--- src/rtl/hazard_controller.sv ---
// Pipeline hazard controller: decides load-use/branch stalls, taken-branch flushes and
// whole-pipe freezes on memory stalls, and keeps saturating stall/flush counters.
module hazard_controller (
  input  logic        Clock,
  input  logic        Reset,
  input  logic [31:0] ID_Instruction,
  input  logic        IDEX_MemRead,
  input  logic        IDEX_RegWrite,
  input  logic [4:0]  IDEX_WriteReg,
  input  logic        EXMEM_MemRead,
  input  logic [4:0]  EXMEM_WriteReg,
  input  logic        BranchTaken,
  input  logic        MemBusy,
  output logic        PCWrite,
  output logic        IFIDWrite,
  output logic        IDEXBubble,
  output logic        IFIDFlush,
  output logic        PipeFreeze,
  output logic [15:0] StallCount,
  output logic [15:0] FlushCount,
  output logic        dbg_state,
  output logic        dbg_remaining
);

  typedef enum logic {ST_RUN = 1'b0, ST_STALL = 1'b1} state_t;

  state_t      state_q, state_d;
  logic        remaining_q, remaining_d;
  logic [5:0]  opcode;
  logic [4:0]  rs, rt;
  logic        rs_used, rt_used, is_branch;
  logic        idex_hit, exmem_hit;
  logic [1:0]  stall_n;

  assign opcode = ID_Instruction[31:26];
  assign rs     = ID_Instruction[25:21];
  assign rt     = ID_Instruction[20:16];

  // Source decode and required stall depth for the instruction sitting in ID.
  always_comb begin
    rs_used   = !(opcode == 6'h02 || opcode == 6'h03 || opcode == 6'h0F);
    rt_used   = (opcode == 6'h00 || opcode == 6'h04 || opcode == 6'h05 || opcode == 6'h2B);
    is_branch = (opcode == 6'h04 || opcode == 6'h05);
    idex_hit  = (IDEX_WriteReg != 5'd0) &&
                ((rs_used && rs == IDEX_WriteReg) || (rt_used && rt == IDEX_WriteReg));
    exmem_hit = (EXMEM_WriteReg != 5'd0) &&
                ((rs_used && rs == EXMEM_WriteReg) || (rt_used && rt == EXMEM_WriteReg));
    stall_n   = 2'd0;
    if (is_branch && IDEX_RegWrite && idex_hit && IDEX_MemRead)
      stall_n = 2'd2;
    else if (is_branch && IDEX_RegWrite && idex_hit)
      stall_n = 2'd1;
    else if (is_branch && EXMEM_MemRead && exmem_hit)
      stall_n = 2'd1;
    else if (!is_branch && IDEX_MemRead && idex_hit)
      stall_n = 2'd1;
  end

  always_ff @(posedge Clock) begin
    if (Reset) begin
      state_q     <= ST_RUN;
      remaining_q <= 1'b0;
    end else begin
      state_q     <= state_d;
      remaining_q <= remaining_d;
    end
  end

  // A two-deep stall parks in STALL for exactly one extra cycle; MemBusy holds everything.
  always_comb begin
    state_d     = state_q;
    remaining_d = remaining_q;
    if (!MemBusy) begin
      case (state_q)
        ST_RUN: begin
          if (stall_n == 2'd2) begin
            state_d     = ST_STALL;
            remaining_d = 1'b1;
          end
        end
        ST_STALL: begin
          state_d     = ST_RUN;
          remaining_d = 1'b0;
        end
        default: begin
          state_d     = ST_RUN;
          remaining_d = 1'b0;
        end
      endcase
    end
  end

  always_comb begin
    PCWrite    = 1'b1;
    IFIDWrite  = 1'b1;
    IDEXBubble = 1'b0;
    IFIDFlush  = 1'b0;
    PipeFreeze = 1'b0;
    if (Reset) begin
      PCWrite = 1'b1;
    end else if (MemBusy) begin
      PCWrite    = 1'b0;
      IFIDWrite  = 1'b0;
      PipeFreeze = 1'b1;
    end else if (state_q == ST_STALL || stall_n != 2'd0) begin
      // Taken branches are ignored while bubbling: the branch is re-evaluated after the stall.
      PCWrite    = 1'b0;
      IFIDWrite  = 1'b0;
      IDEXBubble = 1'b1;
    end else begin
      IFIDFlush = BranchTaken;
    end
  end

  // Counters only see bubble/flush, both of which are forced low during a freeze.
  always_ff @(posedge Clock) begin
    if (Reset) begin
      StallCount <= 16'd0;
      FlushCount <= 16'd0;
    end else begin
      if (IDEXBubble && StallCount != 16'hFFFF) StallCount <= StallCount + 16'd1;
      if (IFIDFlush && FlushCount != 16'hFFFF)  FlushCount <= FlushCount + 16'd1;
    end
  end

  assign dbg_state     = state_q;
  assign dbg_remaining = remaining_q;

endmodule

--- config.mk ---
export PLATFORM = asap7
export DESIGN_NAME = hazard_controller
export DESIGN_NICKNAME = d
export VERILOG_FILES = /design/src/rtl/hazard_controller.sv
export SDC_FILE = /design/constraint.sdc
export NUM_CORES = 1
export LEC_CHECK = 0
export BUFFER_PORTS_ARGS = -buffer_cell BUFx2_ASAP7_75t_R
export CORE_ASPECT_RATIO = 1.2
export CORE_MARGIN = 1
export CORE_UTILIZATION = 48
export CORNER = BC
export DETAILED_ROUTE_END_ITERATION = 7
export PLACE_DENSITY = 0.82
export SYNTH_ARGS = -nofsm -noshare
export SYNTH_HDL_FRONTEND = slang
export SYNTH_SLANG_ARGS = --single-unit
--- constraint.sdc ---
# times in ps, capacitances in fF
create_clock -name Clock -period 805 [get_ports Clock]
set_input_delay 161 -clock Clock [delete_from_list [all_inputs] [get_ports Clock]]
set_output_delay 161 -clock Clock [all_outputs]
set_load 2 [all_outputs]
==> results.py <==
metrics = {
    "status": {
        "run_status": "completed",
    },
    "logic_synthesis": {
        "ys_warn_count": 1,
        "synth_top_area_share": 0.299,
        "syn-cell-area_um2": 33.2,
        "synth_flop_cell": "DFFHQNx1_ASAP7_75t_R",
        "synth-seq-area-share": 0.299,
        "postSynthCellCount": 264,
        "yosys.area.top_type": "DFFHQNx1_ASAP7_75t_R",
        "yosys.cell_types.count": 36,
        "synth_fp_nets": 313,
        "syn_avg_cell_area_um2": 0.126,
        "post_synth_main_area_contributors": "DFFHQNx1_ASAP7_75t_R 30%, XNOR2x2_ASAP7_75t_R 10%, INVx1_ASAP7_75t_R 5.4%",
        "ys_seq_elements": 34,
        "ys_async_sr_fraction": 0,
    },
    "global_route": {
        "grt_overflow": 0,
        "grtUsagem3": 0.150,
        "vias_in_the_first_global_route": 2521,
        "grt_max_degree": 25,
        "first_pass_grt_wire_length_mm": 1.10,
        "grt_most_used_layer": "M2",
        "total_routing_usage_reported_by_global_routing": 0.0787,
        "m2_usage": 0.166,
        "use_m4": 0.0423,
    },
    "setup_path": {
        "critical_path_peak_fanout": 15,
        "crit_required_ps": 644,
        "cpLargestDelayFamily": "simple AND/OR/NAND/NOR gates",
        "critical_path_arrival_ps": 356,
        "criticalPathCategory": "in2out",
        "critical_path.max_stage_delay_ps": 41,
        "crit_slowest_cell": "AOI21x1_ASAP7_75t_R",
        "path_cells": "BUFx2 -> OR5x1 -> AND5x1 -> AND5x1 -> OR3x2 -> AOI21x1 -> AO21x1 -> BUFx2",
        "crit_path_start_kind": "input port",
        "critPathBufInv": 2,
        "worst_setup_path_end_kind": "primary output",
    },
    "timing": {
        "rsz_0062_raised_after_global_routing": "false",
        "fmaxAchievable_ghz": 1.93,
        "finalMaxSlewViolations": 0,
        "report.final.hold_viol_count": 0,
        "totalNegativeSetupSlack_ps": 0,
        "setup_viol": 0,
        "final_min_period_over_clock_period": 0.642,
        "final.hold.worst_slack_ps": 37.2,
        "min_period_ps": 517,
        "worst_pin_slew_ps": 120,
        "final.setup_skew_ps": 3.36,
        "worst_max_slew_margin_expressed_relative_to_the_limit": 0.624,
    },
    "clock_tree": {
        "cts.repair_timing.setup_buffer_count": 0,
        "holdBufCountCts": 0,
        "ctsRootBufferMaster": "BUFx2_ASAP7_75t_R",
        "max-clock-path-buffers": 2,
        "cts-htree-levels": 2,
        "clock_transition_at_path_regs_ps": 24,
        "clock-sinks": 34,
        "numCtsBuffers": 5,
        "worst_skew_pair.late_latency_ps": 39,
        "cts_tree": "done",
        "postCtsResizedCells": 0,
    },
    "placed_design": {
        "place.port_buffers": 71,
        "placedInstanceArea_um2": 39.3,
        "gpl.final_weighted_congestion": 0.557,
        "numPlacedInstances": 391,
        "hpwlAfterDp_um": 514,
    },
    "finish": {
        "antenna_cells_inserted": 0,
        "layout.core_utilization": 0.597,
        "mostFrequentLayoutCells": "76 x BUFx2_ASAP7_75t_R, 41 x INVx1_ASAP7_75t_R, 34 x DFFHQNx1_ASAP7_75t_R",
        "filler_cell_count": 369,
        "design.final.nets": 381,
        "final_common_cell": "BUFx2_ASAP7_75t_R",
        "flow.area_growth_from_synthesis_pct": 21.3,
        "finish.cell_count_without_fillers": 399,
        "drive_above_1_share": 0.435,
        "postLayoutCellArea_um2": 40.2,
    },
    "detailed_routing": {
        "totalWireLength_um": 655,
        "antenna_violating_nets_post_route": 0,
        "detailedRoute.firstPassIterationCount": 4,
        "drc_violation_total_after_the_first_tritonroute_iteration": 77,
        "routed-via-count": 2602,
        "drc_errors": 0,
        "wl_per_cell_um": 1.64,
        "avgViaCountPerCell": 6.52,
    },
    "power_and_ir_drop": {
        "switching_fraction_of_total_power": 0.246,
        "intPower_uw": 100,
        "seq_power_share": 0.479,
        "power.density_cell_area_mw_per_mm2": 3310,
        "clock_power_share": 0.368,
        "power.switching_uw": 32.8,
        "power_frac_comb": 0.153,
        "leakagePower_uw": 0.0254,
        "ir_drop_v": 0.000778,
    },
    "floorplan": {
        "initial_utilization": 0.493,
        "die_h_um": 11.1,
        "die_width_um": 9.59,
        "fp.coreArea_um2": 67.4,
        "design.portCount": 88,
        "die-area_um2": 107,
        "floorplan.rows": 33,
    },
    "flow_run": {
        "maxCapViolations": 0,
    },
    "hold_path": {
        "holdCritPathClass": "reg2reg",
    },
}
-- synthesized netlist by cell type, types with 2 or more instances --
master and count:
DFFHQNx1_ASAP7_75t_R 34, OR2x2_ASAP7_75t_R 5, OR3x1_ASAP7_75t_R 7, OR4x1_ASAP7_75t_R 13, AND3x1_ASAP7_75t_R 17, AO21x2_ASAP7_75t_R 2, AND5x1_ASAP7_75t_R 5, NOR3x1_ASAP7_75t_R 2
AND3x2_ASAP7_75t_R 3, XNOR2x2_ASAP7_75t_R 21, OR5x1_ASAP7_75t_R 6, AND2x2_ASAP7_75t_R 4, INVx1_ASAP7_75t_R 41, OR3x2_ASAP7_75t_R 3, BUFx6f_ASAP7_75t_R 2, OAI21x1_ASAP7_75t_R 5
NAND3x1_ASAP7_75t_R 2, AND4x1_ASAP7_75t_R 6, BUFx3_ASAP7_75t_R 2, NAND2x1_ASAP7_75t_R 5, OA211x2_ASAP7_75t_R 11, NOR2x1_ASAP7_75t_R 11, BUFx2_ASAP7_75t_R 5, OA21x2_ASAP7_75t_R 11
AO21x1_ASAP7_75t_R 18, AOI21x1_ASAP7_75t_R 7, AOI211x1_ASAP7_75t_R 7
-- path summary, 6_finish.rpt --
kind	startpoint	endpoint	slack, ps	cells after the start
min	FlushCount[15]	FlushCount[15]	37	1
min reg2reg	FlushCount[15]	FlushCount[15]	37	1
max	EXMEM_WriteReg[0]	IFIDWrite	288	8
max reg2reg	FlushCount[0]	FlushCount[0]	535	7
-- area by class of cell --
cell class | count | area [um2] | area share
Clock inverter | 1 | 0.0729 | 0.00181
Sequential cell | 34 | 9.91 | 0.246
Clock buffer | 7 | 0.831 | 0.0207
Timing Repair Buffer | 71 | 5.18 | 0.129
Tap cell | 66 | 1.92 | 0.0478
Inverter | 41 | 1.79 | 0.0446
Multi-Input combinational cell | 179 | 20.5 | 0.510
-- power by group through the flow --
stage / combinational [uW] / clock, uW / sequential (uW)
after detailed placement: 20.4 / 0 / 66.3
after CTS: 20.5 / 49.0 / 63.7
after global placement: 20.3 / 0 / 66.3
after global routing: 21.2 / 51.0 / 63.7
final: 20.4 / 48.9 / 63.7
after floorplan: 13.9 / 0 / 66.3
-- metrics by stage --
stage          setup slack [ps]  total power (uW)
2_1_floorplan               307              80.2
3_3_place_gp                289              86.6
3_5_place_dp                289              86.8
4_1_cts                     289               133
5_1_grt                     283               136
6_report                    288               133
-- layer usage --
metal	up-vias	wire length [um]
M7	-	0
M6	0	0
M5	0	27
M4	32	82
M3	154	305
M2	1342	239
M1	1074	-
-- logic make-up (layout without fill, tap and decap cells) --
group,after synthesis,in the layout,synth area share
compound gates,65,65,0.227
xor+xnor,21,21,0.101
buf+inv,51,120,0.0826
flops,34,34,0.299
simple gates,93,93,0.290
-- flip-flops by register name, indices dropped and copies added (netlist names) --
register       flops
FlushCount        16
dbg_state          1
dbg_remaining      1
StallCount        16
Note: power is estimated with default switching activity, not from simulation.
